===== src/rtl/ped_xing_scheduler.sv =====
// Pedestrian crossing phase scheduler: two debounced kerb buttons merged
// into one walk service, timed vehicle/pedestrian phases and night flash.
module ped_xing_scheduler #(
  parameter int TICK_DIV  = 12000000,
  parameter int DEBOUNCE  = 240000,
  parameter int MIN_GREEN = 4,
  parameter int YELLOW_T  = 3,
  parameter int ALLRED_T  = 1,
  parameter int WALK_T    = 6,
  parameter int FLASH_T   = 4
) (
  input  logic       clk,
  input  logic       rst_n,
  input  logic       btn_a,
  input  logic       btn_b,
  input  logic       night_mode,
  output logic       car_r,
  output logic       car_y,
  output logic       car_g,
  output logic       ped_r,
  output logic       ped_g,
  output logic       wait_a,
  output logic       wait_b,
  output logic [2:0] state_o
);

  localparam int PW = $clog2(TICK_DIV + 1);
  localparam int DW = $clog2(DEBOUNCE + 1);
  localparam int CW = 8;

  typedef enum logic [2:0] {
    GREEN  = 3'd0,
    YELLOW = 3'd1,
    ALLRED = 3'd2,
    WALK   = 3'd3,
    FLASH  = 3'd4,
    NIGHT  = 3'd5
  } phase_e;

  phase_e          state, nxt;
  logic [1:0]      rst_sr;
  logic            rst_i_n;
  logic [2:0]      s1, s2;
  logic [1:0]      db;
  logic [DW-1:0]   dcnt [2];
  logic [1:0]      press;
  logic [PW-1:0]   pre;
  logic [CW-1:0]   tcnt;
  logic            tick, enter, blink;
  logic            green_ok, clr, acc;

  // Reset asserts at once, releases on a clock edge
  always_ff @(posedge clk or negedge rst_n) begin
    if (!rst_n) rst_sr <= '0;
    else        rst_sr <= {rst_sr[0], 1'b1};
  end
  assign rst_i_n = rst_sr[1];

  always_ff @(posedge clk or negedge rst_i_n) begin
    if (!rst_i_n) begin
      s1 <= '0;
      s2 <= '0;
    end else begin
      s1 <= {night_mode, btn_b, btn_a};
      s2 <= s1;
    end
  end

  always_ff @(posedge clk or negedge rst_i_n) begin
    if (!rst_i_n) begin
      db <= '0;
      for (int i = 0; i < 2; i++) dcnt[i] <= '0;
    end else begin
      for (int i = 0; i < 2; i++) begin
        if (s2[i] == db[i]) begin
          dcnt[i] <= '0;
        end else if (dcnt[i] == DW'(DEBOUNCE - 1)) begin
          db[i]   <= s2[i];
          dcnt[i] <= '0;
        end else begin
          dcnt[i] <= dcnt[i] + DW'(1);
        end
      end
    end
  end

  // Press fires on the clock the debounced level rises
  always_comb begin
    press = '0;
    for (int i = 0; i < 2; i++)
      press[i] = s2[i] & ~db[i] & (dcnt[i] == DW'(DEBOUNCE - 1));
  end

  assign tick = (pre == PW'(TICK_DIV - 1));
  assign green_ok = (tcnt >= CW'(MIN_GREEN)) ||
                    (tick && tcnt == CW'(MIN_GREEN - 1));

  always_comb begin
    nxt = state;
    unique case (state)
      GREEN: begin
        if (s2[2])
          nxt = NIGHT;
        else if ((wait_a | wait_b) && green_ok)
          nxt = YELLOW;
      end
      YELLOW: if (tick && tcnt == CW'(YELLOW_T - 1)) nxt = ALLRED;
      ALLRED: if (tick && tcnt == CW'(ALLRED_T - 1)) nxt = WALK;
      WALK:   if (tick && tcnt == CW'(WALK_T - 1))   nxt = FLASH;
      FLASH:  if (tick && tcnt == CW'(FLASH_T - 1))  nxt = GREEN;
      NIGHT:  if (!s2[2]) nxt = GREEN;
      default: nxt = GREEN;
    endcase
  end

  assign enter = (nxt != state);
  assign clr   = enter && (nxt == WALK || nxt == NIGHT);
  assign acc   = (state == GREEN) || (state == YELLOW) || (state == ALLRED);

  always_ff @(posedge clk or negedge rst_i_n) begin
    if (!rst_i_n) begin
      state  <= GREEN;
      pre    <= '0;
      tcnt   <= '0;
      blink  <= 1'b0;
      wait_a <= 1'b0;
      wait_b <= 1'b0;
    end else begin
      state <= nxt;
      if (enter) begin
        pre  <= '0;
        tcnt <= '0;
      end else begin
        pre <= tick ? '0 : pre + PW'(1);
        if (tick && tcnt != '1) tcnt <= tcnt + CW'(1);
      end
      if (enter && (nxt == FLASH || nxt == NIGHT)) blink <= 1'b1;
      else if (tick)                               blink <= ~blink;
      wait_a <= clr ? 1'b0 : (wait_a | (acc & press[0]));
      wait_b <= clr ? 1'b0 : (wait_b | (acc & press[1]));
    end
  end

  always_comb begin
    car_r = 1'b0;
    car_y = 1'b0;
    car_g = 1'b0;
    ped_r = 1'b0;
    ped_g = 1'b0;
    unique case (state)
      GREEN:  begin car_g = 1'b1; ped_r = 1'b1; end
      YELLOW: begin car_y = 1'b1; ped_r = 1'b1; end
      ALLRED: begin car_r = 1'b1; ped_r = 1'b1; end
      WALK:   begin car_r = 1'b1; ped_g = 1'b1; end
      FLASH:  begin car_r = 1'b1; ped_g = blink; end
      NIGHT:  car_y = blink;
      default: begin car_r = 1'b1; ped_r = 1'b1; end
    endcase
  end

  assign state_o = state;

endmodule


===== config.mk =====
export PLATFORM = ihp-sg13g2
export DESIGN_NAME = ped_xing_scheduler
export DESIGN_NICKNAME = d
export VERILOG_FILES = /design/src/rtl/ped_xing_scheduler.sv
export SDC_FILE = /design/constraint.sdc
export NUM_CORES = 1
export LEC_CHECK = 0
export ABC_AREA = 1
export BUFFER_PORTS_ARGS = -buffer_cell sg13g2_buf_2
export CORE_ASPECT_RATIO = 1.75
export CORE_MARGIN = 17
export CORE_UTILIZATION = 55
export DETAILED_ROUTE_END_ITERATION = 8
export PLACE_DENSITY = 0.77
export SETUP_SLACK_MARGIN = 0.4
export SLEW_MARGIN = 15
export SYNTH_ARGS = -nofsm -noshare
export SYNTH_HDL_FRONTEND = slang
export SYNTH_SLANG_ARGS = --single-unit

===== constraint.sdc =====
create_clock -name clk -period 4.2 [get_ports clk]
set_input_delay 0 -clock clk [delete_from_list [all_inputs] [get_ports clk]]
set_output_delay 0 -clock clk [all_outputs]
set_load 0.01 [all_outputs]

== After elaboration in Yosys (flattened, before gate mapping) ==
Index checks and enable logic that the tools add are counted.
Word-level totals
  register bits after elaboration: 84
  output and inout bits: 10
  logic and storage cells: 96
Operators by class
  order comparisons: 1
  reductions and logical operators: 21
  bitwise logic cells: 14
  eq/ne operators: 18
  muxes and demuxes: 25
  $add $sub $neg: 4
Operators with widths (count)
  two-way mux 18 bit: 4
  two-way mux 24 bit: 2
  adder 18 x 1 -> 18 bit, second input constant: 2
  == test 18 bit, second input constant: 2
  adder 24 x 1 -> 24 bit, second input constant: 1
  == test 24 bit, second input constant: 1
  two-way mux 3 bit: 7
  case mux 3 bit (6 select lines): 1
  == test 8 x 2 -> 1 bit, second input constant: 2
  two-way mux 8 bit: 2
  == test 3 bit, second input constant: 4
  == test 3 x 2 -> 1 bit, second input constant: 3
  adder 8 x 1 -> 8 bit, second input constant: 1
  == test 8 x 3 -> 1 bit, second input constant: 1
  >= comparator 8 x 3 -> 1 bit, second input constant: 1
  logical AND 1 bit: 8
  logical NOT 8 bit: 1
  inequality test 8 bit, second input constant: 1
  two-way mux 1 bit: 7
  bitwise AND 1 bit: 6
  OR reduction 3 bit: 2
  logical OR 1 bit: 5
  NOT 1 bit: 5
  case mux 1 bit (2 select lines): 2
  7 further kinds: 12

== Longest topological paths before layout ==
Gate-level depths: netlist (run 1).
  depth after elaboration: 11
  depth in mapped cells: 20
  depth with buffers taken out: 20

== Least setup slack after synthesis (run 1) ==
Ideal clock, no wire load.
  path type: register to register
  from: register pre[0]
  to: register pre[3]
  setup slack: 2478 ps
  stages on the path, launching flop included: 14
  data arrival time: 1593 ps
  required time: 4071 ps
  cells stage by stage: dfrbpq_1 -> nand2_2 -> nor3_2 -> nand4_1 -> nor2_2 -> nand3_1 -> o21ai_1 -> nand2_2 -> a21oi_2 -> a21oi_2 -> nor2_2 -> inv_4 -> buf_8 -> nor3_1
Between the ends
  longest elaborated chain between the ends: 9
RTL lines
  start: declaration: line 47  | logic [PW-1:0] pre;
  start signal: assignment: line 134  | pre <= tick ? '0 : pre + PW'(1);
  == test 24 bit: line 94  | assign tick = (pre == PW'(TICK_DIV - 1));
  logical AND 1 bit: line 96, 110
  logical OR 1 bit: line 95  | assign green_ok = (tcnt >= CW'(MIN_GREEN)) ||
  logical AND 1 bit: line 104  | else if ((wait_a | wait_b) && green_ok)
  two-way mux 3 bit: line 104
  two-way mux 3 bit: line 102  | if (s2[2])
  case mux 3 bit (6 select lines): line 100  | unique case (state)
  inequality test 3 bit: line 116  | assign enter = (nxt != state);
  two-way mux 24 bit (*): line 130  | if (enter) begin
Mark *: on every way between the ends. The rest lies on a longest branch, timed or not.
A chain may end at the register's enable or synchronous reset.

== Worst setup path after layout (run 1) ==
  from: register pre[0]
  to: register pre[7]
Same word-level chain as after synthesis.

==> results of run 1 <==
[layer usage]
metal   vias to the layer above  part of all wire (%)  GRT usage [%]
Metal5                        -                  0.21              0
Metal4                        2                   2.6              0
Metal3                       45                    36          9.402
Metal2                     1322                    61          19.50
Metal1                     1607                     -              -
[registers in the layout (all words and copies together) (netlist names)]
name / count
pre: 24
tcnt: 8
dcnt: 36
wait_b: 1
s2: 3
blink: 1
db: 2
s1: 3
rst_sr: 2
state_o: 3
wait_a: 1
[path summary, 6_finish.rpt]
kind	from	end	slack, ps	depth (start not counted)
worst max-delay path	pre[0]	pre[7]	1980	13
worst min-delay path	btn_b	s1[1]	160	2
worst max register to register	pre[0]	pre[7]	1980	13
worst min register to register	s1[2]	s2[2]	190	0
max in group asynchronous	rst_sr[1]	dcnt[8]	3040	3
min in group asynchronous	rst_n	rst_sr[1]	240	2
[per-stage QoR]
step | hold WS (ps) | area (um2)
floorplan | 32.23 | 7245
global placement | 92.92 | 7426
detailed placement | 91.63 | 7426
CTS | 151.5 | 8306
global route | 146.9 | 8306
finish | 163.7 | 8306
[synthesized netlist by cell type, types with 4 or more instances]
| cell type | n | share of area, % |
|---|---|---|
| nor2_1 | 87 | 8.7 |
| dfrbpq_1 | 84 | 57 |
| nand2_2 | 4 | 0.60 |
| nor3_1 | 50 | 6.3 |
| a21oi_1 | 9 | 1.1 |
| nand2_1 | 39 | 3.9 |
| nand2b_1 | 4 | 0.50 |
| nor2b_1 | 10 | 1.3 |
| inv_1 | 66 | 5.0 |
| nand4_1 | 8 | 1.2 |
| nor2b_2 | 8 | 1.4 |
| nand3_1 | 15 | 1.9 |
| nor3_2 | 22 | 5.0 |
| nor4_1 | 7 | 1.1 |
| o21ai_1 | 5 | 0.63 |
[cell families after synthesis]
group / count (synthesis) / share of synthesized area (%)
AO/OA/AOI/OAI: 17 / 2.329
XOR/XNOR: 4 / 0.8014
buffers and inverters: 74 / 6.261
flip-flops: 84 / 56.80
multiplexers: 2 / 0.5009
other: 1 / 0.1002
AND/OR/NAND/NOR: 264 / 33.21
[critical path: cells and delay by family (launching register included)]
| kind | cells | cell delay, ps |
|---|---|---|
| buffers and inverters | 2 | 260 |
| flip-flops | 1 | 200 |
| AND/OR/NAND/NOR | 8 | 1220 |
| AO/OA/AOI/OAI | 3 | 400 |
[power groups by stage]
| stage | clock [mW] | combinational (mW) | sequential, mW |
|---|---|---|---|
| 2_1_floorplan | 0 | 0.170 | 1.15 |
| 3_3_place_gp | 0 | 0.222 | 1.15 |
| 3_5_place_dp | 0 | 0.229 | 1.15 |
| 4_1_cts | 0.845 | 0.231 | 1.14 |
| 5_1_grt | 0.877 | 0.254 | 1.14 |
| 6_report | 0.835 | 0.229 | 1.14 |
[final cells by class]
class	instances	share of cell area (%)
Timing Repair Buffer	35	3.801
Multi-Input combinational cell	287	32.13
Sequential cell	84	49.54
Clock buffer	17	9.021
Clock inverter	12	0.7864
Tie cell	1	0.08737
Inverter	69	4.631
==> results.md, run 1 <==
- Synth warn: 1
- PwrDens: roughly 260 nW/um2
- I/O pin total: 15
- Maximum vdd drop: ~2200 uV
- Final Max Slew Viols: 0
- Post-Layout Cell Count: slightly above 500
- P_sw: about 0.43 mW
- Minimum clock period: around 2200 ps
- Routed wire length: approximately 10 mm
- Antenna Nets Post-Route: 0
- Area occupied by multi-input gates: between 2000 and 3000 um2
- Comb power frac: 10.4%
- Post-Place Worst Slack: approximately 2000 ps
- CP Class: register to register
- Fraction of layout cells with a size suffix above 1: 14.46%
- Seq/Total Area, Yosys: ~57%
- Nets@finish: 500
- Row count: 39
- Initial antenna violation count: 0
- Post-synthesis net count: ~450
- Final Util: about two thirds
- Commonest cells after routing, fill and taps aside: nor2_1 (87), dfrbpq_1 (84), inv_1 (78)
- Die H: 185.8 um
- Crit-path max cell delay: between 200 and 300 ps
- WL per Instance: 20.59 um
- RePlAce Congestion: around 0.5
- Starting density of the core: between 50% and 60%
- Remaining global-route overflow: 0
- CTS tree: done
- Max-fanout violation count: 1
- Worst-margin pin slew: between 300 and 400 ps
- Number of port buffers: 14
- Fill cells: 634
- DR vias/cell: 5.893
- Post-Syn Instances: roughly 450
- Largest net degree at the start of global routing: 17
- Register area: between 4000 and 5000 um2
- Clock Sink Count: 84
- Clock-pin slew on the worst setup and hold paths: 30 ps
- Metal2 wire length: 6.350 mm
- First-pass GRT wire length: 17.53 mm
- Number of global-route vias before repair: 2956
- ANT cells: 0
- Worst-skew pair later-pin latency: 300 ps
- Failing checks: fanout limit
- CTS H-tree lvls: 4
- FF+latch count, synth: 84
- Area Growth Syn to Fin: 14.65%
- GRT Total Usage: a little under 7%
- Reg power frac: roughly half
- Setup tns final: 0 ps
- Die Span X: around 120 um
- Final setup violation count: 0
- Max Cap Violations: 0
- Final total power: 2.201 mW
- Most common cell after layout, fill and taps aside: nor2_1
- Crit path required time: between 4000 and 5000 ps
- CP max FO: 8
- Area of the core: around 13000 um2
- Die ar.: 22440 um2
- Clock Power Share: 37.9%
- RSZ-0062 raised after global routing: no
- Syn_area_per_cell: approximately 16 um2
- Critical Path Sink Type: register
- Post-CTS setup buffers: 0
- Resized Gates After CTS: 0
- Vias: around 3.0k
- Mapped Area: just over 7000 um2
- Detailed placement HPWL: ~7.9 mm
- Fmax: about 450 MHz
- Routed wl Metal3: about 3.8 mm
- CP max-delay cell: nand3_1
- Internal power: 1.768 mW
- CTS Buf Count: 17
- Hold crit path type: input port to register
- Skew final: slightly below 9 ps
- CTS Buffer Depth: 2
- Metal4 wire length: roughly 270 um
- Crit path launch type: register
- Crit share post-route: 52.87%
- Initial DRC Count: 190
- Slew HR: 87.18%
- LEAKAGE: 323.9 nW
- Residual DRC count: 0
- CP Cell Sequence: nand2_2, nor3_2, nand4_1, nor2_2, nand3_1, o21ai_1, nand2_2, a21oi_2, a21oi_2, nor2_2, inv_4, buf_1, nor3_1
- Num tapcells: 0
- Arrival @ worst endpoint: roughly 2400 ps
- Final hold viol count: 0
- Drt pass-1 iters: 4
- CTS Hold Buffers Added: 4
- Outcome: complete, but fails checks
- Worst Slack Setup Final: 1980 ps
- DP Cell Count: between 400 and 500
- Top FF cell, synth: dfrbpq_1
- Root buf cell: buf_8
- Count of different cell masters after synthesis: 30
- Sw Share: approximately 20%
No activity file was read; power rests on OpenSTA's default activity.
==> run 2: changes to the inputs <==
--- a/config.mk
+++ b/config.mk
@@ -5,7 +5,7 @@
 export SDC_FILE = /design/constraint.sdc
 export NUM_CORES = 1
 export LEC_CHECK = 0
-export ABC_AREA = 1
+export ABC_AREA = 0
 export BUFFER_PORTS_ARGS = -buffer_cell sg13g2_buf_2
 export CORE_ASPECT_RATIO = 1.75
 export CORE_MARGIN = 17
==> constraint.sdc (replaced) <==
create_clock -name clk -period 2.1 [get_ports clk]
set_input_delay 0 -clock clk [delete_from_list [all_inputs] [get_ports clk]]
set_output_delay 0 -clock clk [all_outputs]
set_load 0.01 [all_outputs]
==> run 2 against run 1 <==
  * The run still ends with fanout limit unresolved
  * Power increased by 97%
  * Sequential share of layout area fell by 2.3 points
  * Non-clock buffer count increased by 8
  * Synthesized area is 7.8% higher
  * Critical path type unchanged
==> results.md, run 2 <==
- Post-synth top area cell: dfrbpq_1
- Slew HR: a little over four fifths
- Detailed placement HPWL: 8.015 mm
- GRT Total Usage: approximately 6.9%
- Routed wire length: approximately 11 mm
- Number of port buffers: 14
- LEAKAGE: around 380 nW
- RSZ-0062 raised after global routing: yes
- CP Class: register to register
- Fraction of layout cells with a size suffix above 1: 13.81%
- Seq/Total Area, Yosys: between 50% and 60%
- Commonest cells after routing, fill and taps aside: dfrbpq_1 (83), nor2_1 (61), xnor2_1 (39)
- Residual DRC count: 0
- Clock-pin slew on the worst setup and hold paths: ~30 ps
- Synth top area cells: dfrbpq_1 (53%), xnor2_1 (7.2%), nor2_1 (5.7%)
- WL per Instance: about 22 um
- Initial antenna violation count: 0
- Max Cap Violations: 0
- Post-Syn Instances: 434
- DP Cell Count: between 400 and 500
- Final Max Slew Viols: 0
- Max reg flops: 36
- Fmax: between 600 and 700 MHz
- I/O pin total: 15
- Final setup violation count: 0
- Metal4 wire length: 237 um
- Crit path launch type: register
- Crit path required time: ~2300 ps
- Setup tns final: 0 ps
- Outcome: complete, but fails checks
- Row count: 41
- Starting density of the core: a little under three fifths
- Top FF cell, synth: dfrbpq_1
- RePlAce Congestion: roughly 0.46
- Post-Layout Cell Count: around 490
- CTS H-tree lvls: 4
- Post-synth top area share: between 50% and 60%
- Synth warn: 1
- Count of different cell masters after synthesis: 38
- Clock Sink Count: 84
- Root buf cell: buf_8
- FF+latch count, synth: 84
- Most common cell after layout, fill and taps aside: dfrbpq_1
- Syn_area_per_cell: about 18 um2
- CP max FO: 6
- Largest net degree at the start of global routing: 17
- Worst Slack Setup Final: between 500 and 600 ps
- Die H: about 190 um
- Drt pass-1 iters: 4
- Worst-skew pair later-pin latency: approximately 300 ps
- Worst-margin pin slew: about 400 ps
- Fill cells: 678
- DR vias/cell: between 6 and 7
- Failing checks: fanout limit
- Area of the core: 13910 um2
- CTS Buffer Depth: 2
- ANT cells: 0
- Post-synthesis net count: 439
- Mapped Area: about 7800 um2
- Area Growth Syn to Fin: 11.54%
- Min Hold Slack: between 150 and 200 ps
- Final Util: a little over three fifths
- Num tapcells: 0
- Design area: 8715 um2
- Post-Place Worst Slack: between 500 and 600 ps
- CTS tree: done
- Vias: between 2k and 3k
- Largest Register: dcnt
- Arrival @ worst endpoint: around 1700 ps
- Metal2 wire length: about 6.7 mm
- Hold crit path type: input port to register
- Die ar.: 23780 um2
- Remaining global-route overflow: 0
- Maximum vdd drop: between 3000 and 4000 uV
- CTS Buf Count: 17
- Critical Path Sink Type: register
- Nets@finish: 480
- Most common cell in the netlist: dfrbpq_1
- Initial DRC Count: 210
- Number of global-route vias before repair: about 3.1k
- Antenna Nets Post-Route: 0
- Routed wl Metal3: 3.884 mm
- Final total power: approximately 4.3 mW
- Commonest cells post-synth: dfrbpq_1 (84), nor2_1 (61), xnor2_1 (39), nand2_1 (29), nand4_1 (24)
- Max-fanout violation count: 1
- Biggest registers after layout: dcnt: 36 flops, pre: 24 flops, tcnt: 8 flops
- PwrDens: between 400 and 500 nW/um2
- Skew final: 10.58 ps
- Minimum clock period: 1551 ps
- First-pass GRT wire length: around 18 mm
- Die Span X: roughly 120 um
- Crit share post-route: about 74%
- Post-Place Cell Area: 7831 um2
- Final hold viol count: 0
## run 2: cell types whose count changed after synthesis, sizes merged, moves of 7 or more
cell    delta
and2       +9
nand2     -14
nor2b     -14
nor3      -64
nand4     +16
inv       -48
nor2      -10
buf       +16
nand2b     +7
xor2      +22
xnor2     +36
## run 2: layout make-up
class / instances / area (um2) / area share, %
flip-flops and latches: 84 / 4117 / 47.24
inverters: 21 / 114.3 / 1.312
multi-input cells: 307 / 3284 / 37.68
repair buffers: 43 / 377.4 / 4.331
clock inverters: 12 / 65.32 / 0.7495
clock buffers: 17 / 749.3 / 8.599
tie cells: 1 / 7.258 / 0.08328
## run 2: timing repair
action                                  4_1_cts  5_1_grt
hold buffers                                  4        0
endpoints found under the setup margin        0       11
endpoints found under the hold margin         5        0
resized for setup                             0        2
setup buffers                                 0        0
## run 2: power by group
group          total, mW  switching [mW]  internal [mW]
sequential          2.31          0.0452           2.26
clock               1.66           0.504           1.16
combinational      0.373           0.227          0.146
## run 2: metal layers
layer | vias up | part of all wire (%) | global-route usage (%)
Metal2 | 1330 | 62 | 20.51
Metal1 | 1603 | - | -
Metal5 | - | 0 | 0
Metal4 | 0 | 2.2 | 0.1211
Metal3 | 49 | 36 | 8.670
## run 2: path summary, 6_finish.rpt
path | startpoint | endpoint | slack [ps] | cells past startpoint
max in group asynchronous | rst_sr[1] | dcnt[12] | 1230 | 2
worst max register to register | dcnt[18] | dcnt[31] | 550 | 6
worst min register to register | s1[2] | s2[2] | 190 | 0
min in group asynchronous | rst_n | rst_sr[1] | 230 | 2
worst min-delay path | btn_a | s1[0] | 160 | 2
worst max-delay path | dcnt[18] | dcnt[31] | 550 | 6
## run 2: kinds of logic (layout without fill, tap and decap cells)
kind of cell    after synthesis  count (layout)  synth area share, %
simple gates                222             222                27.24
flops                        84              84                52.67
xor+xnor                     62              62                11.52
buf+inv                      42              93                5.202
compound gates               21              21                2.808
mux                           2               2               0.4645
other cells                   1               1              0.09290
## run 2: critical path, cell delays in order (launching register included)
cell	delay [ps]
dfrbpq_1	220
and4_1	230
nand4_1	350
nor2_1	260
nand4_1	190
xnor2_1	130
nor2_1	50
==> run 3: changes to the inputs <==
==> constraint.sdc (replaced) <==
create_clock -name clk -period 1.6 [get_ports clk]
set_input_delay 0 -clock clk [delete_from_list [all_inputs] [get_ports clk]]
set_output_delay 0 -clock clk [all_outputs]
set_load 0.01 [all_outputs]
==> run 3 against run 2 <==
  * The run still ends with fanout limit unresolved
  * Die area unchanged
  * Register-to-register slack worse by 300 ps
  * Critical path depth up 2
  * Cell count up 15%
  * Clock power up 34%
  * Maximum frequency up 14%
  * Non-clock buffer count up 68
==> results.md, run 3 (synthesis results as in run 2) <==
- Sw Share: between 10% and 20%
- Post-Layout Cell Count: 556
- Row count: 41
- Fill cells: about 600
- LEAKAGE: ~350 nW
- CTS Buf Count: 17
- Setup tns final: 0 ps
- GRT Total Usage: 7.634%
- Worst-margin pin slew: about 250 ps
- Commonest cells after routing, fill and taps aside: buf_1 (74), dfrbpq_1 (59), nor2_1 (52)
- CP Class: register to register
- CTS Buffer Depth: 2
- Initial DRC Count: roughly 180
- CTS tree: done
- ANT cells: 0
- Slew HR: about nine tenths
- RSZ-0062 raised after global routing: yes
- Area occupied by multi-input gates: ~3400 um2
- Antenna Nets Post-Route: 0
- Final hold viol count: 0
- Largest net degree at the start of global routing: 17
- Max Cap Violations: 0
- Crit path launch type: register
- Die ar.: 23780 um2
- Clock-pin slew on the worst setup and hold paths: ~30 ps
- I/O pin total: 15
- Most common cell after layout, fill and taps aside: buf_1
- Detailed placement HPWL: around 8.5 mm
- Remaining global-route overflow: 0
- DP Cell Count: around 470
- Number of port buffers: 14
- Minimum clock period: ~1400 ps
- Fraction of layout cells with a size suffix above 1: between 20% and 30%
- Critical Path Sink Type: register
- Final Util: between 60 and 70%
- Arrival @ worst endpoint: about 1500 ps
- Crit share post-route: a little over four fifths
- Fmax: ~740 MHz
- PwrDens: approximately 630 nW/um2
- Worst-skew pair later-pin latency: 300 ps
- Reg power frac: 50.6%
- Biggest registers after layout: dcnt: 36 flops, pre: 24 flops, tcnt: 8 flops
- Nets@finish: 548
- First-pass GRT wire length: around 20 mm
- Residual DRC count: 0
- Maximum vdd drop: 8504 uV
- Starting density of the core: roughly 56%
- Die H: ~190 um
- Min Hold Slack: roughly 160 ps
- Root buf cell: buf_8
- Crit path required time: ~1800 ps
- WL per Instance: 22.67 um
- Drt pass-1 iters: 4
- P_sw: between 1 and 1.5 mW
- Clock Power Share: a little under two fifths
- Skew final: ~6.3 ps
- Area Growth Syn to Fin: 22.34%
- Number of global-route vias before repair: 3247
- Num tapcells: 0
- Vias: around 3.4k
- Hold crit path type: input port to register
- Failing checks: fanout limit
- RePlAce Congestion: between 0.4 and 0.5
- Final setup violation count: 0
- Max reg flops: 36
- Area of the core: 13910 um2
- Clock Sink Count: between 80 and 90
- CTS H-tree lvls: 4
- Final Max Slew Viols: 0
- Internal power: 4.893 mW
- Die Span X: between 100 and 150 um
- Outcome: complete, but fails checks
- Comb power frac: 12.4%
- Register area: around 4200 um2
- Initial antenna violation count: 0
- Largest Register: dcnt
- CP max FO: 8
- Max-fanout violation count: 1
- Routed wire length: 12.60 mm
- DR vias/cell: 6.167
==> run 3: cell types whose count changed in the layout (fill, tap and decap cells not counted), sizes merged <==
cell / delta
buf: +71
==> run 3: final timing paths <==
path,endpoint,slack [ps],depth (start not counted),startpoint
worst max-delay path,pre[21],250,8,pre[5]
worst min-delay path,s1[0],160,2,btn_a
worst max register to register,pre[21],250,8,pre[5]
worst min register to register,rst_sr[1],190,0,rst_sr[0]
max in group asynchronous,pre[15],750,2,rst_sr[1]
min in group asynchronous,rst_sr[1],240,2,rst_n
==> run 3: metal layers <==
metal   share of wire (%)  up-vias  track usage, %  routed length [um]
Metal5                  0        -               0                   0
Metal4                5.7        0               0                 715
Metal3                 35      106           8.893                4441
Metal2                 59     1571           23.74                7445
Metal1                  -     1752               -                   -
==> run 3: final cells by class <==
type / count / share of cell area [%]
clock inverters: 12 / 0.6834
clock buffers: 20 / 8.068
inverters: 21 / 1.196
repair buffers: 111 / 11.01
flip-flops and latches: 84 / 43.53
multi-input cells: 307 / 35.44
tie cells: 1 / 0.07593
==> run 3: worst max-delay path: stages (launching register included) <==
cell and delay (ps):
dfrbpq_2 200, nand4_1 180, nor2_2 130, nand4_1 210, a21o_1 190, buf_1 80, nand4_1 60, buf_4 140
nor2_1 40
==> run 3: power by group through the flow <==
| stage | registers (mW) | clock network (mW) | logic (mW) |
|---|---|---|---|
| floorplan | 3.06 | 0 | 0.447 |
| global route | 3.04 | 2.34 | 0.808 |
| detailed placement | 3.06 | 0 | 0.501 |
| global placement | 3.06 | 0 | 0.494 |
| CTS | 3.03 | 2.25 | 0.581 |
| finish | 3.03 | 2.22 | 0.747 |
==> run 3: stage by stage <==
stage	area (um2)	setup slack (ps)	total power, mW
global route	9558	130.7	6.189
finish	9558	245.1	6.001
floorplan	7826	315.5	3.504
CTS	9246	261.1	5.861
detailed placement	7940	124.8	3.565
global placement	7940	166.9	3.550
==> run 3: what timing repair did <==
item | 4_1_cts | 5_1_grt
endpoints found under the setup margin | 53 | 56
gates cloned | 0 | 0
endpoints found under the hold margin | 5 | 0
setup buffers | 37 | 18
pin swaps | 36 | 26
hold buffers | 4 | 0
gates resized for setup | 37 | 30
